`src/rtl/seq_detect_pkg.sv`:
```
// Shared constants for the serial pattern detector: FSM encoding and default sizes.
package seq_detect_pkg;
    localparam int DEF_MAX_LEN = 8;
    localparam int DEF_CNT_W   = 8;

    localparam logic [1:0] ST_IDLE   = 2'd0;
    localparam logic [1:0] ST_FILL   = 2'd1;
    localparam logic [1:0] ST_DETECT = 2'd2;
endpackage

```
`src/rtl/seq_shift_reg.sv`:
```
// History shift register: newest serial bit enters at the LSB, older bits move left.
module seq_shift_reg #(
    parameter int MAX_LEN = 8
) (
    input  logic               Clk,
    input  logic               Rst_n,
    input  logic               shift_en,
    input  logic               clr,
    input  logic               din,
    output logic [MAX_LEN-1:0] q
);
    always_ff @(posedge Clk or negedge Rst_n) begin
        if (!Rst_n) begin
            q <= '0;
        end else if (clr) begin
            q <= '0;
        end else if (shift_en) begin
            q <= {q[MAX_LEN-2:0], din};
        end
    end
endmodule

```
`src/rtl/seq_detect_ctrl.sv`:
```
// Programmable serial-pattern detector: owns the history register, a fill counter,
// the IDLE/FILL/DETECT sequencer and a saturating match counter.
module seq_detect_ctrl
    import seq_detect_pkg::*;
#(
    parameter int MAX_LEN = DEF_MAX_LEN,
    parameter int LEN_W   = $clog2(MAX_LEN + 1),
    parameter int CNT_W   = DEF_CNT_W
) (
    input  logic               Clk,
    input  logic               Rst_n,
    input  logic               cfg_load,
    input  logic [MAX_LEN-1:0] cfg_pattern,
    input  logic [LEN_W-1:0]   cfg_len,
    input  logic               cfg_overlap,
    input  logic               din,
    input  logic               din_valid,
    input  logic               clr_count,
    output logic               match,
    output logic [CNT_W-1:0]   match_count,
    output logic [1:0]         state
);
    logic [MAX_LEN-1:0] pattern_q;
    logic [LEN_W-1:0]   len_q;
    logic               overlap_q;
    logic [LEN_W-1:0]   fill_cnt;
    logic [LEN_W-1:0]   fill_inc;
    logic [LEN_W-1:0]   len_clamped;
    logic [MAX_LEN-1:0] history;
    logic [MAX_LEN-1:0] hist_new;
    logic [MAX_LEN-1:0] len_mask;
    logic [1:0]         next_state;
    logic               bit_en;
    logic               at_len;
    logic               armed;
    logic               hit;

    // A bit arriving alongside cfg_load belongs to the old configuration and is dropped.
    assign bit_en      = din_valid && !cfg_load;
    assign len_clamped = (cfg_len > LEN_W'(MAX_LEN)) ? LEN_W'(MAX_LEN) : cfg_len;

    seq_shift_reg #(.MAX_LEN(MAX_LEN)) u_hist (
        .Clk      (Clk),
        .Rst_n    (Rst_n),
        .shift_en (bit_en),
        .clr      (cfg_load),
        .din      (din),
        .q        (history)
    );

    always_ff @(posedge Clk or negedge Rst_n) begin
        if (!Rst_n) begin
            state <= ST_IDLE;
        end else begin
            state <= next_state;
        end
    end

    always_comb begin
        next_state = state;
        if (cfg_load) begin
            next_state = (len_clamped == '0) ? ST_IDLE : ST_FILL;
        end else if (bit_en) begin
            case (state)
                ST_FILL:   if (at_len) next_state = (hit && !overlap_q) ? ST_FILL : ST_DETECT;
                ST_DETECT: if (hit && !overlap_q) next_state = ST_FILL;
                default:   next_state = ST_IDLE;
            endcase
        end
    end

    // Compare against the history as it will look after this bit is shifted in.
    always_comb begin
        len_mask = '0;
        for (int i = 0; i < MAX_LEN; i++) begin
            len_mask[i] = (i < int'(len_q));
        end
        hist_new = {history[MAX_LEN-2:0], din};
        fill_inc = fill_cnt + LEN_W'(1);
        at_len   = (fill_inc == len_q);
        armed    = (state == ST_DETECT) || ((state == ST_FILL) && at_len);
        hit      = bit_en && armed && (((hist_new ^ pattern_q) & len_mask) == '0);
    end

    always_ff @(posedge Clk or negedge Rst_n) begin
        if (!Rst_n) begin
            pattern_q   <= '0;
            len_q       <= '0;
            overlap_q   <= 1'b0;
            fill_cnt    <= '0;
            match       <= 1'b0;
            match_count <= '0;
        end else begin
            if (cfg_load) begin
                pattern_q <= cfg_pattern;
                len_q     <= len_clamped;
                overlap_q <= cfg_overlap;
                fill_cnt  <= '0;
            end else if (bit_en && (state != ST_IDLE)) begin
                if (hit && !overlap_q) begin
                    fill_cnt <= '0;
                end else if (fill_cnt != len_q) begin
                    fill_cnt <= fill_inc;
                end
            end
            match <= hit;
            if (clr_count) begin
                match_count <= '0;
            end else if (hit && (match_count != '1)) begin
                match_count <= match_count + CNT_W'(1);
            end
        end
    end
endmodule

```
`config.mk`:
```
export PLATFORM = asap7
export DESIGN_NAME = seq_detect_ctrl
export DESIGN_NICKNAME = d
export VERILOG_FILES = /design/src/rtl/seq_detect_pkg.sv /design/src/rtl/seq_shift_reg.sv /design/src/rtl/seq_detect_ctrl.sv
export SDC_FILE = /design/constraint.sdc
export NUM_CORES = 1
export LEC_CHECK = 0
export BUFFER_PORTS_ARGS = -buffer_cell BUFx2_ASAP7_75t_R
export CORE_AREA = 1 1 8.6 10.7
export CORNER = BC
export DETAILED_ROUTE_END_ITERATION = 8
export DIE_AREA = 0 0 9.6 11.7
export GPL_ROUTABILITY_DRIVEN = 0
export PLACE_DENSITY = 0.7
export SLEW_MARGIN = 20
export SYNTH_ARGS = -nofsm -noshare
export SYNTH_HDL_FRONTEND = slang
export SYNTH_HIERARCHICAL = 1
export SYNTH_MINIMUM_KEEP_SIZE = 0
export SYNTH_SLANG_ARGS = --single-unit
```
`constraint.sdc`:
```
# times in ps, capacitances in fF
create_clock -name Clk -period 320 [get_ports Clk]
set_input_delay 96 -clock Clk [delete_from_list [all_inputs] [get_ports Clk]]
set_output_delay 96 -clock Clk [all_outputs]
set_load 2 [all_outputs]
```
Yosys cells after proc, flatten, opt, wreduce, memory -nomap -nowiden. Cells that the tools add are included.

$mul: 0. Equality and inequality tests: 7. Shift operators: 0. $lt $le $gt $ge: 9. $add $sub $neg: 2. Bitwise operators: 2. Reduce and logical (&&, ||, !) cells: 19. Mux-type cells: 16. Div/mod/pow operators: 0.

Operators with widths (number): 4-bit two-way mux (5); 3-bit by 4-bit less-than comparator with 1-bit output, first input constant (4); 8-bit two-way mux (2); 7-bit two-way mux (2); 2-bit two-way mux (5); 8-bit by 1-bit adder with 8-bit output, second input constant (1); 8-bit AND (1); 8-bit logical NOT (1); 1-bit by 4-bit less-than comparator with 1-bit output, first input constant (2); 2-bit by 4-bit less-than comparator with 1-bit output, first input constant (2); 8-bit inequality test, second input constant (1); 2-bit nonzero test (4); 8-bit bitwise XOR (1); 1-bit logical AND (7); 3-bit inequality test, second input constant (2); 4-bit by 1-bit adder with 4-bit output, second input constant (1); 4-bit == test (1); 4-bit greater-than comparator, second input constant (1); 4-bit logical NOT (1); 4-bit inequality test (1); 2-bit one-hot mux with 2 select lines (1); 3-bit AND reduction (1); 3-bit nonzero test (1); 2-bit by 1-bit == test with 1-bit output, second input constant (1); other kinds (5) (6).

Bits in writable memories: 0. Flip-flop bits (word level): 35. Memories kept: 0. ROM bits: 0. Latch bits: 0. Input port bits: 19. Output and inout port bits: 11. Word-level logic and storage cells: 63.

Longest topological paths before layout. Gate-level depths: netlist (run 1).

Depth in word-level cells: 12. Depth in mapped cells: 8. Depth with buffers taken out: 7.

By module. The synthesis (run 1) kept the hierarchy.

By module, submodules not included: seq_detect_ctrl (seq. area each 10.614 µm², cells each 208, area an instance 29.350 µm², instances 1); seq_shift_reg (seq. area each 3.033 µm², cells each 37, area an instance 5.468 µm², instances 1).

Least setup slack after synthesis (run 1). OpenSTA, ideal clock, no wires.

Kind: input port to flip-flop. From: input port din. To: register match_count[1]. Slack: 75.1 ps. Data required time: 305.4 ps. Arrival: 230.3 ps. Buffers on the path: 1. Setup time: 14.6 ps. Stages on the path: 7. Path through: XOR2x2 OA211x2 AND2x2 OA21x2 BUFx3 AND5x1 AO21x2.

Word-level cells in the longest chain between the ends: 6.

RTL lines: start, declared (line seq_detect_ctrl.sv:16) `input logic din,`; 8-bit bitwise XOR (line seq_detect_ctrl.sv:82) `hit = bit_en && armed && (((hist_new ^ pattern_q) & len_mask) == '0);`; 8-bit AND (line seq_detect_ctrl.sv:82); 8-bit logical NOT (line seq_detect_ctrl.sv:82); 1-bit logical AND (line seq_detect_ctrl.sv:82); 1-bit logical AND (line seq_detect_ctrl.sv:109) `end else if (hit && (match_count != '1)) begin`; 2-bit nonzero test (no source line); end signal, assigned (line seq_detect_ctrl.sv:110) `match_count <= match_count + CNT_W'(1);`; end, declared (line seq_detect_ctrl.sv:20) `output logic [CNT_W-1:0] match_count,`.

Every way passes these cells. A chain may end at the register's enable or synchronous reset.

Final worst setup path (run 1).
From: register state[1]. To: output port state[1].

RTL lines: start, declared (line seq_detect_ctrl.sv:21) `output logic [1:0] state`; start signal, assigned (line seq_detect_ctrl.sv:55) `state <= next_state;`.

No word-level cell between the ends.

==> impl_metrics.toml, run 1 <==
[power_and_ir_drop]
ir_worst_vdd_uv = 2580
leakagePower_nw = 18.4
p_per_area_mw_per_mm2 = 8800
total_power_w = 0.000346

[cts]
cts_tree = "done"
clk_latency_ps = 38
cts_hold_buf = 0
cts_sinks = 35
htreeDepth = 2
path_clk_slew_ps = 25
clock_path_buffers = 2
ctsResizeCount = 0
cts_buffers = 5
post-cts-setup-buffer-count = 0
root_buffer = "BUFx2"

[routing]
routed-wl-m3_um = 321
drt-wirelength-per-cell_um = 1.66
drt-m2-wl_um = 219
top_layer = "M5"
dr_wl_m4_um = 51
drt_iter0_drc = 41
drtAntennaViolNets = 0
drt-total-wl_um = 611
drt-vias-per-instance = 6.47
drcViolationCount = 0
num_vias = 2382
first_pass_iters = 4

[finish]
drive_above_1_share_pct = 30.2
area_growth_pct = 15.0
fin_util_pct = 55.0
antenna_cells = 0
final_nets = 317
stdcell_count = 368

[critical_path]
path_class = "reg2out"
critPathRequiredTime_ps = 224
timing.critical_path.arrival_ps = 142
crit_slowest_cell = "DFFASRHQNx1"
max_stage_delay_ps = 63
crit_chain = "INVx1 > BUFx2"
critPathCaptureType = "output port"
cp_max_fo = 7
start_kind = "flip-flop"
cp_top_family = "flip-flops"
path_buf_inv = 2

[global_route]
grt_max_degree = 36
grt_overflow = 0
grt_pass1_vias = 2279
grt_pass1_wl_um = 1020
track_usage_pct = 6.99

[yosys]
synth_area_um2 = 34.2
yosysWarnings = 33
syn_inst = 241
synth_area_per_cell_um2 = 0.142

[timing]
fin_crit_sh_pct = 74.5
fmax_ghz = 4.19
whs_ps = 49.6
hold_violations = 0
worstMarginPinSlew_ps = 119
grt_setup_unrepaired = "false"
finalCriticalPeriod_ps = 238
finClkSkew_ps = 3.73
relSlewSlack_pct = 63.0
finalMaxSlewViolations = 0
fin_setup_tns_ps = 0
setup_viol = 0

[placement]
placed_cells = 361
io_buffers = 29
hpwl_um = 460

[die]
die_h_um = 11.7
core_um2 = 71.4
die-area_um2 = 112
ioPinCount = 30
start_util_pct = 47.9
fp-row-count = 35
die_w_um = 9.60

[job]
drv_cap = 0

[status]
outcome = "finished clean"

[worst_hold_path]
hp-class = "reg2reg"
area by class of cell:
type	instances	area [um^2]
Inverter	32	1.40
Tie cell	35	1.53
Timing Repair Buffer	30	2.20
Tap cell	70	2.04
Sequential cell	35	13.3
Clock buffer	7	0.773
Fill cell	416	32.1
Multi-Input combinational cell	159	18.1
metrics by stage:
step           cell area, um^2  setup WS, ps
6_report                  39.3          81.5
3_3_place_gp              38.5          63.5
5_1_grt                   39.3          75.9
3_5_place_dp              38.5          62.7
4_1_cts                   39.3          81.3
2_1_floorplan             35.6          75.1
where the power goes:
part | switching (W) | leakage, nW | internal (W)
Clock | 0.0000542 | 0.598 | 0.0000561
Combinational | 0.0000539 | 14.1 | 0.0000467
Sequential | 0.0000147 | 3.75 | 0.000120
final timing paths:
check,depth (start not counted),slack (ps),endpoint,start
setup / recovery,2,82,state[1],state[1]
hold / removal,1,50,fill_cnt[0],overlap_q
setup reg to reg,6,84,match_count[6],len_q[3]
max in group asynchronous,1,220,fill_cnt[0],Rst_n
min in group asynchronous,1,74,pattern_q[2],Rst_n
hold reg to reg,1,50,fill_cnt[0],overlap_q
placed cells by master, fill, tap and decap left out, drive strengths merged, types with 2 or more instances in the layout:
cell type   n
OA211      12
NAND2      15
NOR3        3
OR3        11
AND2        9
AOI211      4
AOI21       6
OA31        3
AO32        3
BUF        37
OR4         7
XNOR2       4
AND5        2
AO31        5
AO22        3
NOR2       14
AO21       21
TIEHI      35
OAI21       3
OA21        4
AND4        2
OR5         2
AND3        9
INV        32
OR2         6
XOR2        7
DFFASRHQN  35
layer usage:
layer  vias up  track usage, %
M1         913               -
M2        1340            14.6
M3         109            15.0
M4          20            2.36
M5           0            2.14
M6           0               0
M7           -               0
sequential cells by signal, indices dropped and copies added, names as in the netlist:
register and count:
pattern_q 8, len_q 4, match_count 8, fill_cnt 4
match 1, overlap_q 1, u_hist/q 7, state 2
Note: power is estimated with default switching activity, not from simulation.
==> run 2: changes to the inputs <==
- clock period: 320 -> 230 ps (I/O delays scaled with it)
==> impl_metrics.toml, run 2 (synthesis gave the netlist of run 1 again) <==
[placement]
hpwl_um = 477
io_buffers = 29
pre_cts_ws_ps = 0.240

[job]
drv_cap = 0

[power_and_ir_drop]
ir_worst_vdd_uv = 2630
p_per_area_mw_per_mm2 = 11200
leakagePower_nw = 20.0
total_power_w = 0.000452

[status]
outcome = "finished clean"

[routing]
dr_wl_m4_um = 47
drcViolationCount = 0
drt-total-wl_um = 617
num_vias = 2427
first_pass_iters = 3
drt-wirelength-per-cell_um = 1.62
drt-m2-wl_um = 223
drt-vias-per-instance = 6.35
drtAntennaViolNets = 0
routed-wl-m3_um = 327
drt_iter0_drc = 41

[timing]
finClkSkew_ps = 3.20
setup_viol = 0
grt_setup_unrepaired = "false"
worstMarginPinSlew_ps = 112
fmax_ghz = 4.48
fin_crit_sh_pct = 97.2
fin_setup_tns_ps = 0
relSlewSlack_pct = 65.0
finalMaxSlewViolations = 0
hold_violations = 0
finalCriticalPeriod_ps = 223
fin_ws_ps = 6.54

[cts]
root_buffer = "BUFx2"
cts_buffers = 5
clock_path_buffers = 2
cts_hold_buf = 0
cts_sinks = 35
path_clk_slew_ps = 24
cts_tree = "done"
clk_latency_ps = 38
htreeDepth = 2

[die]
core_um2 = 71.4
die_h_um = 11.7
fp-row-count = 35
ioPinCount = 30
die-area_um2 = 112
die_w_um = 9.60
start_util_pct = 47.9

[global_route]
grt_max_degree = 36
track_usage_pct = 7.16
grt_pass1_wl_um = 1040
grt_overflow = 0
grt_pass1_vias = 2275

[finish]
mostFrequentLayoutCells = "BUFx2 (35), DFFASRHQNx1 (35), TIEHIx1 (35)"
fill_cells = 415
area_growth_pct = 18.1
top_regs = "match_count (8), pattern_q (8), u_hist/q (7)"
drive_above_1_share_pct = 33.3
antenna_cells = 0
final_nets = 331

[critical_path]
cp_max_fo = 7
critPathCaptureType = "flip-flop"
reg2reg_slack_ps = 7
cp-startpoint = "u_hist/q[5]"
reg2reg_depth = 7
path_class = "reg2reg"
crit_end = "match_count[1]"
r2r_start = "u_hist/q[5]"
critPathRequiredTime_ps = 255
r2r-end = "match_count[1]"
start_kind = "flip-flop"
timing.critical_path.arrival_ps = 249

[worst_hold_path]
hp-class = "in2reg"
-- run 2: changes by cell type in the layout (fill, tap and decap cells not counted), sizes merged --
| cell | previous run | this run |
|---|---|---|
| INV | 32 | 33 |
| BUF | 37 | 50 |
-- run 2: timing repair --
item,CTS,global route
endpoints found under the hold margin,0,0
resized for setup,0,0
setup endpoints to repair,0,1
setup buffers,0,1
-- run 2: worst min path at each step --
stage,start,cells past startpoint,end,slack (ps)
6_report,clr_count,2,match_count[4],39
2_1_floorplan,overlap_q,1,fill_cnt[0],48
5_1_grt,clr_count,2,match_count[4],37
3_5_place_dp,overlap_q,1,fill_cnt[0],53
4_1_cts,clr_count,2,match_count[4],38
3_3_place_gp,overlap_q,1,fill_cnt[0],52
-- run 2: layer usage --
layer / part of all wire (%) / track usage (%) / up-vias
M7: 0 / 0 / -
M6: 0 / 0 / 0
M2: 36 / 15.2 / 1352
M4: 7.6 / 2.21 / 17
M5: 2.9 / 2.14 / 0
M3: 53 / 15.2 / 118
M1: - / - / 940
-- run 2: critical path, stage by stage (launching register included) --
cell,delay [ps]
DFFASRHQNx1,49
INVx1,16
OR2x2,16
AO32x1,18
AND5x1,37
OA21x2,29
AND5x1,32
AO21x2,13
-- run 2: cell type report --
| type | instances | area, um^2 | area share (%) |
|---|---|---|---|
| multi-input cells | 159 | 18.1 | 44.8 |
| well taps | 70 | 2.04 | 5.05 |
| repair buffers | 44 | 3.54 | 8.77 |
| tie cells | 35 | 1.53 | 3.79 |
| clock inverters | 1 | 0.0729 | 0.181 |
| clock buffers | 6 | 0.437 | 1.08 |
| flip-flops and latches | 35 | 13.3 | 32.9 |
| inverters | 32 | 1.40 | 3.47 |
-- run 2: where the power goes --
| part | leakage [nW] | switching (W) | internal (W) |
|---|---|---|---|
| Combinational | 15.9 | 0.0000827 | 0.0000743 |
| Clock | 0.310 | 0.0000759 | 0.0000373 |
| Sequential | 3.75 | 0.0000146 | 0.000167 |
-- run 2: through the flow --
step	cell area [um^2]	util [%]	hold slack, ps	std cells
after global routing	40.4	56.5	37.3	382
after detailed placement	39.7	55.6	52.5	374
after CTS	40.2	56.3	38.4	381
final	40.4	56.5	38.6	382
after floorplan	35.6	-	47.7	274
after global placement	39.7	55.6	52.2	374
